==> config.mk <==
export PLATFORM = asap7
export DESIGN_NAME = uart_tx_arbiter
export DESIGN_NICKNAME = d
export VERILOG_FILES = /design/src/rtl/uart_pkg.sv /design/src/rtl/rr_arbiter.sv /design/src/rtl/uart_tx_arbiter.sv
export SDC_FILE = /design/constraint.sdc
export NUM_CORES = 1
export LEC_CHECK = 0
export BUFFER_PORTS_ARGS = -buffer_cell BUFx2_ASAP7_75t_R
export CAP_MARGIN = 0
export CORE_ASPECT_RATIO = 0.6
export CORE_MARGIN = 2.5
export CORE_UTILIZATION = 35
export CORNER = TC
export CTS_CLUSTER_SIZE = 10
export DETAILED_ROUTE_END_ITERATION = 8
export GPL_ROUTABILITY_DRIVEN = 0
export PLACE_DENSITY = 0.67
export SLEW_MARGIN = 20
export SYNTH_ARGS = -nofsm -noshare
export SYNTH_HDL_FRONTEND = slang
export SYNTH_HIERARCHICAL = 1
export SYNTH_MINIMUM_KEEP_SIZE = 0
export SYNTH_SLANG_ARGS = --single-unit
==> constraint.sdc <==
# times in ps, capacitances in fF
create_clock -name clk -period 351 [get_ports clk]
set_input_delay 0 -clock clk [delete_from_list [all_inputs] [get_ports clk]]
set_output_delay 0 -clock clk [all_outputs]
set_load 10 [all_outputs]
==> src/rtl/uart_pkg.sv <==
// Shared constants and types for the UART transmit blocks.
// Optional packet lock in the arbiter is enabled with UART_ARB_LOCK_EN.
package uart_pkg;

   localparam int DATA_W_DEF = 8;
   localparam int CLK_FREQ   = 50_000_000;
   localparam int BAUD_RATE  = 115_200;

   typedef enum logic [1:0] {
      IDLE      = 2'd0,
      START     = 2'd1,
      WAIT_BUSY = 2'd2,
      WAIT_DONE = 2'd3
   } arb_state_e;

   function automatic int baud_div();
      return CLK_FREQ / BAUD_RATE;
   endfunction

endpackage

==> src/rtl/rr_arbiter.sv <==
// Round-robin winner select: search starts just after last_grant and wraps.
module rr_arbiter #(
   parameter int N  = 4,
   parameter int IW = $clog2(N)
) (
   input  logic [N-1:0]  req,
   input  logic [IW-1:0] last_grant,
   output logic [N-1:0]  grant,
   output logic [IW-1:0] grant_idx,
   output logic          any
);

   always_comb begin : sel
      int idx;
      idx       = 0;
      grant     = '0;
      grant_idx = '0;
      any       = 1'b0;
      for (int off = 1; off <= N; off++) begin
         idx = int'(last_grant) + off;
         if (idx >= N) idx = idx - N;
         if (!any && req[idx]) begin
            any        = 1'b1;
            grant[idx] = 1'b1;
            grant_idx  = IW'(idx);
         end
      end
   end

endmodule

==> src/rtl/uart_tx_arbiter.sv <==
// Shares one UART transmitter between NUM_REQ byte sources, one byte per frame.
// Define UART_ARB_LOCK_EN to hold the grant on one requester until req_last.
module uart_tx_arbiter
   import uart_pkg::*;
#(
   parameter int NUM_REQ = 4,
   parameter int DATA_W  = DATA_W_DEF
) (
   input  logic                         clk,
   input  logic                         rst,
   input  logic [NUM_REQ-1:0]           req_valid,
   input  logic [NUM_REQ*DATA_W-1:0]    req_data,
   input  logic [NUM_REQ-1:0]           req_last,
   output logic [NUM_REQ-1:0]           req_ready,
   output logic                         tx_start,
   output logic [DATA_W-1:0]            tx_data,
   input  logic                         tx_busy,
   output logic [$clog2(NUM_REQ)-1:0]   grant_id,
   output logic                         grant_valid
);

   localparam int IW = $clog2(NUM_REQ);

   arb_state_e         state_q, state_d;
   logic               tx_start_q, tx_start_d;
   logic [DATA_W-1:0]  tx_data_q, tx_data_d;
   logic [IW-1:0]      grant_id_q, grant_id_d;
   logic               grant_valid_q, grant_valid_d;
   logic [IW-1:0]      last_grant_q, last_grant_d;

   logic [NUM_REQ-1:0] arb_req;
   logic [NUM_REQ-1:0] arb_grant;
   logic [IW-1:0]      arb_idx;
   logic               arb_any;
   logic               accept;

`ifdef UART_ARB_LOCK_EN
   logic               lock_q, lock_d;
   logic [IW-1:0]      lock_id_q, lock_id_d;

   // While a packet is open only its owner may win the next slot.
   assign arb_req = lock_q ? (req_valid & (NUM_REQ'(1) << lock_id_q))
                           : req_valid;
`else
   logic               unused_last;

   assign arb_req     = req_valid;
   assign unused_last = ^req_last;
`endif

   rr_arbiter #(
      .N  (NUM_REQ),
      .IW (IW)
   ) u_rr (
      .req        (arb_req),
      .last_grant (last_grant_q),
      .grant      (arb_grant),
      .grant_idx  (arb_idx),
      .any        (arb_any)
   );

   // An external sender holding tx_busy in IDLE also blocks acceptance.
   assign accept = rst && (state_q == IDLE) && !tx_busy && arb_any;

   always_comb begin
      state_d       = state_q;
      tx_start_d    = 1'b0;
      tx_data_d     = tx_data_q;
      grant_id_d    = grant_id_q;
      grant_valid_d = grant_valid_q;
      last_grant_d  = last_grant_q;
      req_ready     = '0;
`ifdef UART_ARB_LOCK_EN
      lock_d        = lock_q;
      lock_id_d     = lock_id_q;
`endif
      unique case (state_q)
         IDLE: begin
            if (accept) begin
               req_ready     = arb_grant;
               tx_data_d     = req_data[arb_idx*DATA_W +: DATA_W];
               grant_id_d    = arb_idx;
               grant_valid_d = 1'b1;
               last_grant_d  = arb_idx;
               tx_start_d    = 1'b1;
               state_d       = START;
`ifdef UART_ARB_LOCK_EN
               lock_d        = !req_last[arb_idx];
               lock_id_d     = arb_idx;
`endif
            end
         end
         START: begin
            state_d = WAIT_BUSY;
         end
         WAIT_BUSY: begin
            if (tx_busy) state_d = WAIT_DONE;
         end
         WAIT_DONE: begin
            if (!tx_busy) begin
               state_d       = IDLE;
               grant_valid_d = 1'b0;
            end
         end
         default: state_d = IDLE;
      endcase
   end

   always_ff @(posedge clk or negedge rst) begin
      if (!rst) begin
         state_q       <= IDLE;
         tx_start_q    <= 1'b0;
         tx_data_q     <= '0;
         grant_id_q    <= '0;
         grant_valid_q <= 1'b0;
         last_grant_q  <= IW'(NUM_REQ - 1);
`ifdef UART_ARB_LOCK_EN
         lock_q        <= 1'b0;
         lock_id_q     <= '0;
`endif
      end else begin
         state_q       <= state_d;
         tx_start_q    <= tx_start_d;
         tx_data_q     <= tx_data_d;
         grant_id_q    <= grant_id_d;
         grant_valid_q <= grant_valid_d;
         last_grant_q  <= last_grant_d;
`ifdef UART_ARB_LOCK_EN
         lock_q        <= lock_d;
         lock_id_q     <= lock_id_d;
`endif
      end
   end

   assign tx_start    = tx_start_q;
   assign tx_data     = tx_data_q;
   assign grant_id    = grant_id_q;
   assign grant_valid = grant_valid_q;

endmodule
After elaboration in Yosys (flattened, before gate mapping):

Cells that the tools add are included.

* bitwise logic cells: 3
* reduce and logical (&&, ||, !) cells: 19
* shift-type cells: 1
* multiplexer cells: 47
* equal/unequal tests: 6
* add/subtract/negate cells: 8
* magnitude comparators: 12

Operators with widths (number)
* 32-bit by 1-bit greater-or-equal comparator with 1-bit output, second input constant: 4
* 32-bit by 4-bit greater-or-equal comparator with 1-bit output, second input constant: 4
* 32-bit by 4-bit less-than comparator with 1-bit output, second input constant: 4
* 32-bit 2-to-1 mux: 4
* 32-bit by 4-bit subtractor with 32-bit output, second input constant: 4
* 32-bit by 6-bit variable part select with 8-bit output: 1
* 4-bit 2-to-1 mux: 6
* 1-bit 2-to-1 mux: 20
* 2-bit 2-to-1 mux: 7
* 4-bit OR: 3
* 1-bit logical AND: 10
* 1-bit binary-select mux with 2-bit select: 4
* 1-bit demux with 2-bit select: 4
* 2-bit case mux with 4 select lines: 1
* 2-bit by 2-bit adder with 3-bit output, second input constant: 2
* 2-bit != test, second input constant: 3
* 3-bit AND reduction: 2
* 2-bit by 3-bit adder with 4-bit output, second input constant: 1
* 2-bit == test, second input constant: 2
* 1-bit zero test: 4
* 2-bit by 1-bit adder with 3-bit output, second input constant: 1
* 2-bit by 1-bit == test with 1-bit output, second input constant: 1
* 2-bit zero test: 1
* 1-bit case mux with 2 select lines: 1
* other kinds (2): 2

* word-level logic and storage cells: 102
* output and inout port bits: 16
* register bits after elaboration: 16
* bits of input ports: 43

Longest topological paths before layout:

* word-level depth: 19
* mapped depth: 10
* depth with buffers taken out: 8

Modules after synthesis:

The synthesis kept the hierarchy.

By module, submodules not included
* uart_tx_arbiter: cells each 106, area each 17.059 sq um, instances 1, sequential area each 6.065 sq um
* rr_arbiter: cells each 32, area each 3.135 sq um, instances 1, sequential area each 0.000 sq um

Worst setup path before layout:

OpenSTA, ideal clock, no wires.

* path kind: register to register
* start: register last_grant_q[1]
* end: register tx_data_q[0] (netlist: tx_data[0])
* buffers on the path: 2
* arrival time: 289.0 ps
* cell stages (with the launch flop): 11
* path slack: 43.0 ps
* path through: DFFASRHQNx1 INVx1 BUFx6f NAND2x2 OAI21x1 AO32x1 AO21x2 BUFx3 INVx1 AO211x2 AO31x2

* elaborated cells between the ends (all ways): 45

RTL lines
* from (decl): RTL line uart_tx_arbiter.sv:29 `logic [IW-1:0] last_grant_q, last_grant_d;`
* from (signal assigned): RTL line uart_tx_arbiter.sv:116 `last_grant_q <= IW'(NUM_REQ - 1);`
* from (signal assigned): RTL line uart_tx_arbiter.sv:127 `last_grant_q <= last_grant_d;`
* 2-bit by 1-bit adder with 3-bit output: RTL line rr_arbiter.sv:20 `idx = int'(last_grant) + off;`
* 32-bit by 4-bit subtractor with 32-bit output or 32-bit by 4-bit greater-or-equal comparator with 1-bit output (tied branches): RTL line rr_arbiter.sv:21 `if (idx >= N) idx = idx - N;`
* 32-bit 2-to-1 mux: RTL line rr_arbiter.sv:21
* 1-bit binary-select mux with 2-bit select: RTL line rr_arbiter.sv:22 `if (!any && req[idx]) begin`
* 1-bit 2-to-1 mux (not written as such) (2 in a row): RTL line rr_arbiter.sv:22
* 1-bit 2-to-1 mux: RTL line rr_arbiter.sv:22
* 1-bit zero test: RTL line rr_arbiter.sv:22
* 1-bit logical AND: RTL line rr_arbiter.sv:22
* 1-bit 2-to-1 mux: RTL line rr_arbiter.sv:22
* 1-bit zero test: RTL line rr_arbiter.sv:22
* 1-bit logical AND: RTL line rr_arbiter.sv:22
* 1-bit 2-to-1 mux: RTL line rr_arbiter.sv:22
* 1-bit zero test: RTL line rr_arbiter.sv:22
* 1-bit logical AND: RTL line rr_arbiter.sv:22
* 2-bit 2-to-1 mux (*): RTL line rr_arbiter.sv:22
* via arb_idx[0]: RTL line uart_tx_arbiter.sv:33 `logic [IW-1:0] arb_idx;`
* 32-bit by 6-bit variable part select with 8-bit output (*): RTL line uart_tx_arbiter.sv:81 `tx_data_d = req_data[arb_idx*DATA_W +: DATA_W];`
* to (signal assigned): RTL line uart_tx_arbiter.sv:124 `tx_data_q <= tx_data_d;`
* to (decl): RTL line uart_tx_arbiter.sv:26 `logic [DATA_W-1:0] tx_data_q, tx_data_d;`

Mark *: on every way through the listed nets, which the timed path passes. The rest lies on a longest branch. The select of a mux whose other input is x is not followed.
A chain may end at the register's enable or synchronous reset.

Worst setup path after layout:

* start: register last_grant_q[1]
* end: register tx_data_q[7] (netlist: tx_data[7])

The elaborated chain is that of the path after synthesis.

==> results.sh <==
export IMPL_outcome="completed"
export IMPL_end_kind="register"
export IMPL_min_period_over_period_pct=93.0
export IMPL_cts_path_max_buffers=2
export IMPL_yosysWarnings=33
export IMPL_fillCellCount=298
export IMPL_core_region_area_um2=55.1
export IMPL_register_area_um2=6.07
export IMPL_clock_fmax_ghz=3.06
export IMPL_powerDensity_mw_per_mm2=15800
export IMPL_grt_start_max_net_pins=17
export IMPL_num_vias=1572
export IMPL_die_w_um=14.8
export IMPL_ys_flop_type="DFFASRHQNx1"
export IMPL_rsz0062_at_grt="no"
export IMPL_firstDrtPassIters=2
export IMPL_clk_latency_ps=43
export IMPL_setup_viol=0
export IMPL_cts_buffers=3
export IMPL_path_max_fanout=16
export IMPL_viasPerCell=5.89
export IMPL_setup_ws_ps=24.7
export IMPL_power_leakage_nw=17.9
export IMPL_wl_m2_um=201
export IMPL_detail_route_wl_per_cell_um=1.93
export IMPL_arrival_ps=356
export IMPL_yosysSeqAreaShare_pct=30.0
export IMPL_slew_violations=0
export IMPL_area_growth_pct=34.8
export IMPL_worst_slew_pin_slew_ps=95.6
export IMPL_cts_tree="built"
export IMPL_syn_avg_cell_area_um2=0.146
export IMPL_critPathRequiredTime_ps=381
export IMPL_routed_wl_um=514
export IMPL_pre_cts_slack_ps=21.7
export IMPL_synth_distinct_cells=27
export IMPL_hp_class="in2reg"
export IMPL_async_flop_share_pct=100
export IMPL_drtIter0Drc=42
export IMPL_cts_sinks=16
export IMPL_cts_setup_buffers=0
export IMPL_synth_cells=138
export IMPL_min_period_ps=326
export IMPL_io_buffers=54
export IMPL_slew_headroom_pct=70.1
export IMPL_drc=0
export IMPL_io_pins=59
export IMPL_ys_ff_latch=16
export IMPL_final_cell_count_no_fill=267
export IMPL_grt_ovfl_total=0
export IMPL_place_detailed_hpwl_um=424
export IMPL_multi_input_area_um2=12.2
export IMPL_htreeDepth=1
export IMPL_diodes=0
export IMPL_ant_nets=0
export IMPL_layout_common_cells="BUFx2, INVx1, AND2x2"
export IMPL_skew_ps=2.87
export IMPL_grtUsageTotal_pct=3.82
export IMPL_tns_ps=0
export IMPL_die_h_um=10.9
export IMPL_path_clk_slew_ps=26
export IMPL_wl_m3_um=190
export IMPL_grt_pass1_vias=1479
export IMPL_num_nets_final=270
export IMPL_critPathLaunchType="register"
export IMPL_maxCapViolCount=0
export IMPL_ir_worst_vdd_v=0.00544
export IMPL_criticalPathCategory="reg2reg"
export IMPL_final_common_cell="BUFx2"
export IMPL_start_util_pct=36.6
export IMPL_die_area_um2=161
export IMPL_post_place_cells=245
export IMPL_fp_row_count=21
export IMPL_mappedNetlistArea_um2=20.2
export IMPL_grt_pass1_wl_um=790
export IMPL_wl_m4_um=95
export IMPL_cts_root_buf="BUFx2"
export IMPL_worst_hold_slack_ps=5.33
export IMPL_drive_gt1_share_pct=60.9
export IMPL_hold_viol=0
-- power by group --
part,switching [mW],internal [mW],leakage [nW]
combinational,0.181,0.122,14.9
sequential,0.0161,0.0874,2.74
clock,0.0157,0.00890,0.205
total,0.213,0.218,17.9
-- timing repair --
item                                    in CTS  in global routing
hold endpoints to repair                    24                  0
gates resized for setup                      0                  1
hold buffers                                19                  0
endpoints found under the setup margin       0                  5
-- sequential cells by signal, summed over array words and instances (netlist names) --
name	flops
tx_start	1
grant_valid	1
last_grant_q	2
grant_id	2
state_q	2
tx_data	8
-- final cells by class --
| cell class | count | share of cell area, % |
|---|---|---|
| Multi-Input combinational cell | 89 | 44.9 |
| Sequential cell | 16 | 22.3 |
| Timing Repair Buffer | 76 | 20.5 |
| Tap cell | 42 | 4.50 |
| Inverter | 25 | 4.45 |
| Tie cell | 16 | 2.57 |
| Clock buffer | 3 | 0.803 |
-- path summary, 6_finish.rpt --
| path | startpoint | endpoint | depth (start not counted) | slack [ps] |
|---|---|---|---|---|
| setup / recovery | last_grant_q[1] | tx_data[7] | 8 | 25 |
| min in group asynchronous | rst | grant_id[1] | 4 | 9 |
| hold / removal | tx_busy | state_q[0] | 3 | 5 |
| max in group asynchronous | rst | last_grant_q[1] | 4 | 296 |
| hold reg to reg | state_q[0] | state_q[1] | 1 | 57 |
| setup reg to reg | last_grant_q[1] | tx_data[7] | 8 | 25 |
-- Yosys cell counts, types with 3 or more instances --
library cell	count	area, um^2
DFFASRHQNx1	16	6.07
AND3x1	6	0.525
INVx1	22	0.962
BUFx3	3	0.262
OA21x2	6	0.612
AO211x2	16	3.73
AOI21x1	10	1.17
AO21x1	8	0.700
AND2x2	18	1.57
AO31x2	8	1.87
-- cell families (layout without fill, tap and decap cells) --
logic type / Yosys count / in the layout / share of synthesized area, %
AO/OA/AOI/OAI: 58 / 58 / 46.4
AND/OR/NAND/NOR: 31 / 31 / 14.2
buffers and inverters: 32 / 104 / 9.24
flip-flops: 16 / 16 / 30.0
other: 1 / 16 / 0.217
-- metrics by stage --
stage	power, mW	instance area, um^2	utilization (%)
floorplan	0.354	20.8	-
global placement	0.397	25.6	46.5
detailed placement	0.399	25.6	46.5
CTS	0.435	27.2	49.4
global route	0.448	27.2	49.4
finish	0.431	27.2	49.4
-- routing by layer --
layer | vias to the layer above | GRT usage, % | share of wire, %
M1 | 640 | - | -
M2 | 794 | 8.22 | 39
M3 | 110 | 5.93 | 37
M4 | 28 | 3.53 | 18
M5 | 0 | 1.41 | 5.1
M6 | 0 | 0 | 0
M7 | - | 0 | 0
-- worst max-delay path, cell delays in order (launching register included) --
cell	delay [ps]
DFFASRHQNx1	57
INVx1	23
NAND2x2	22
AO32x1	29
AOI21x1	33
INVx2	59
AO211x2	48
AO31x2	21
BUFx2	17
(Power assumes the default switching activity.)
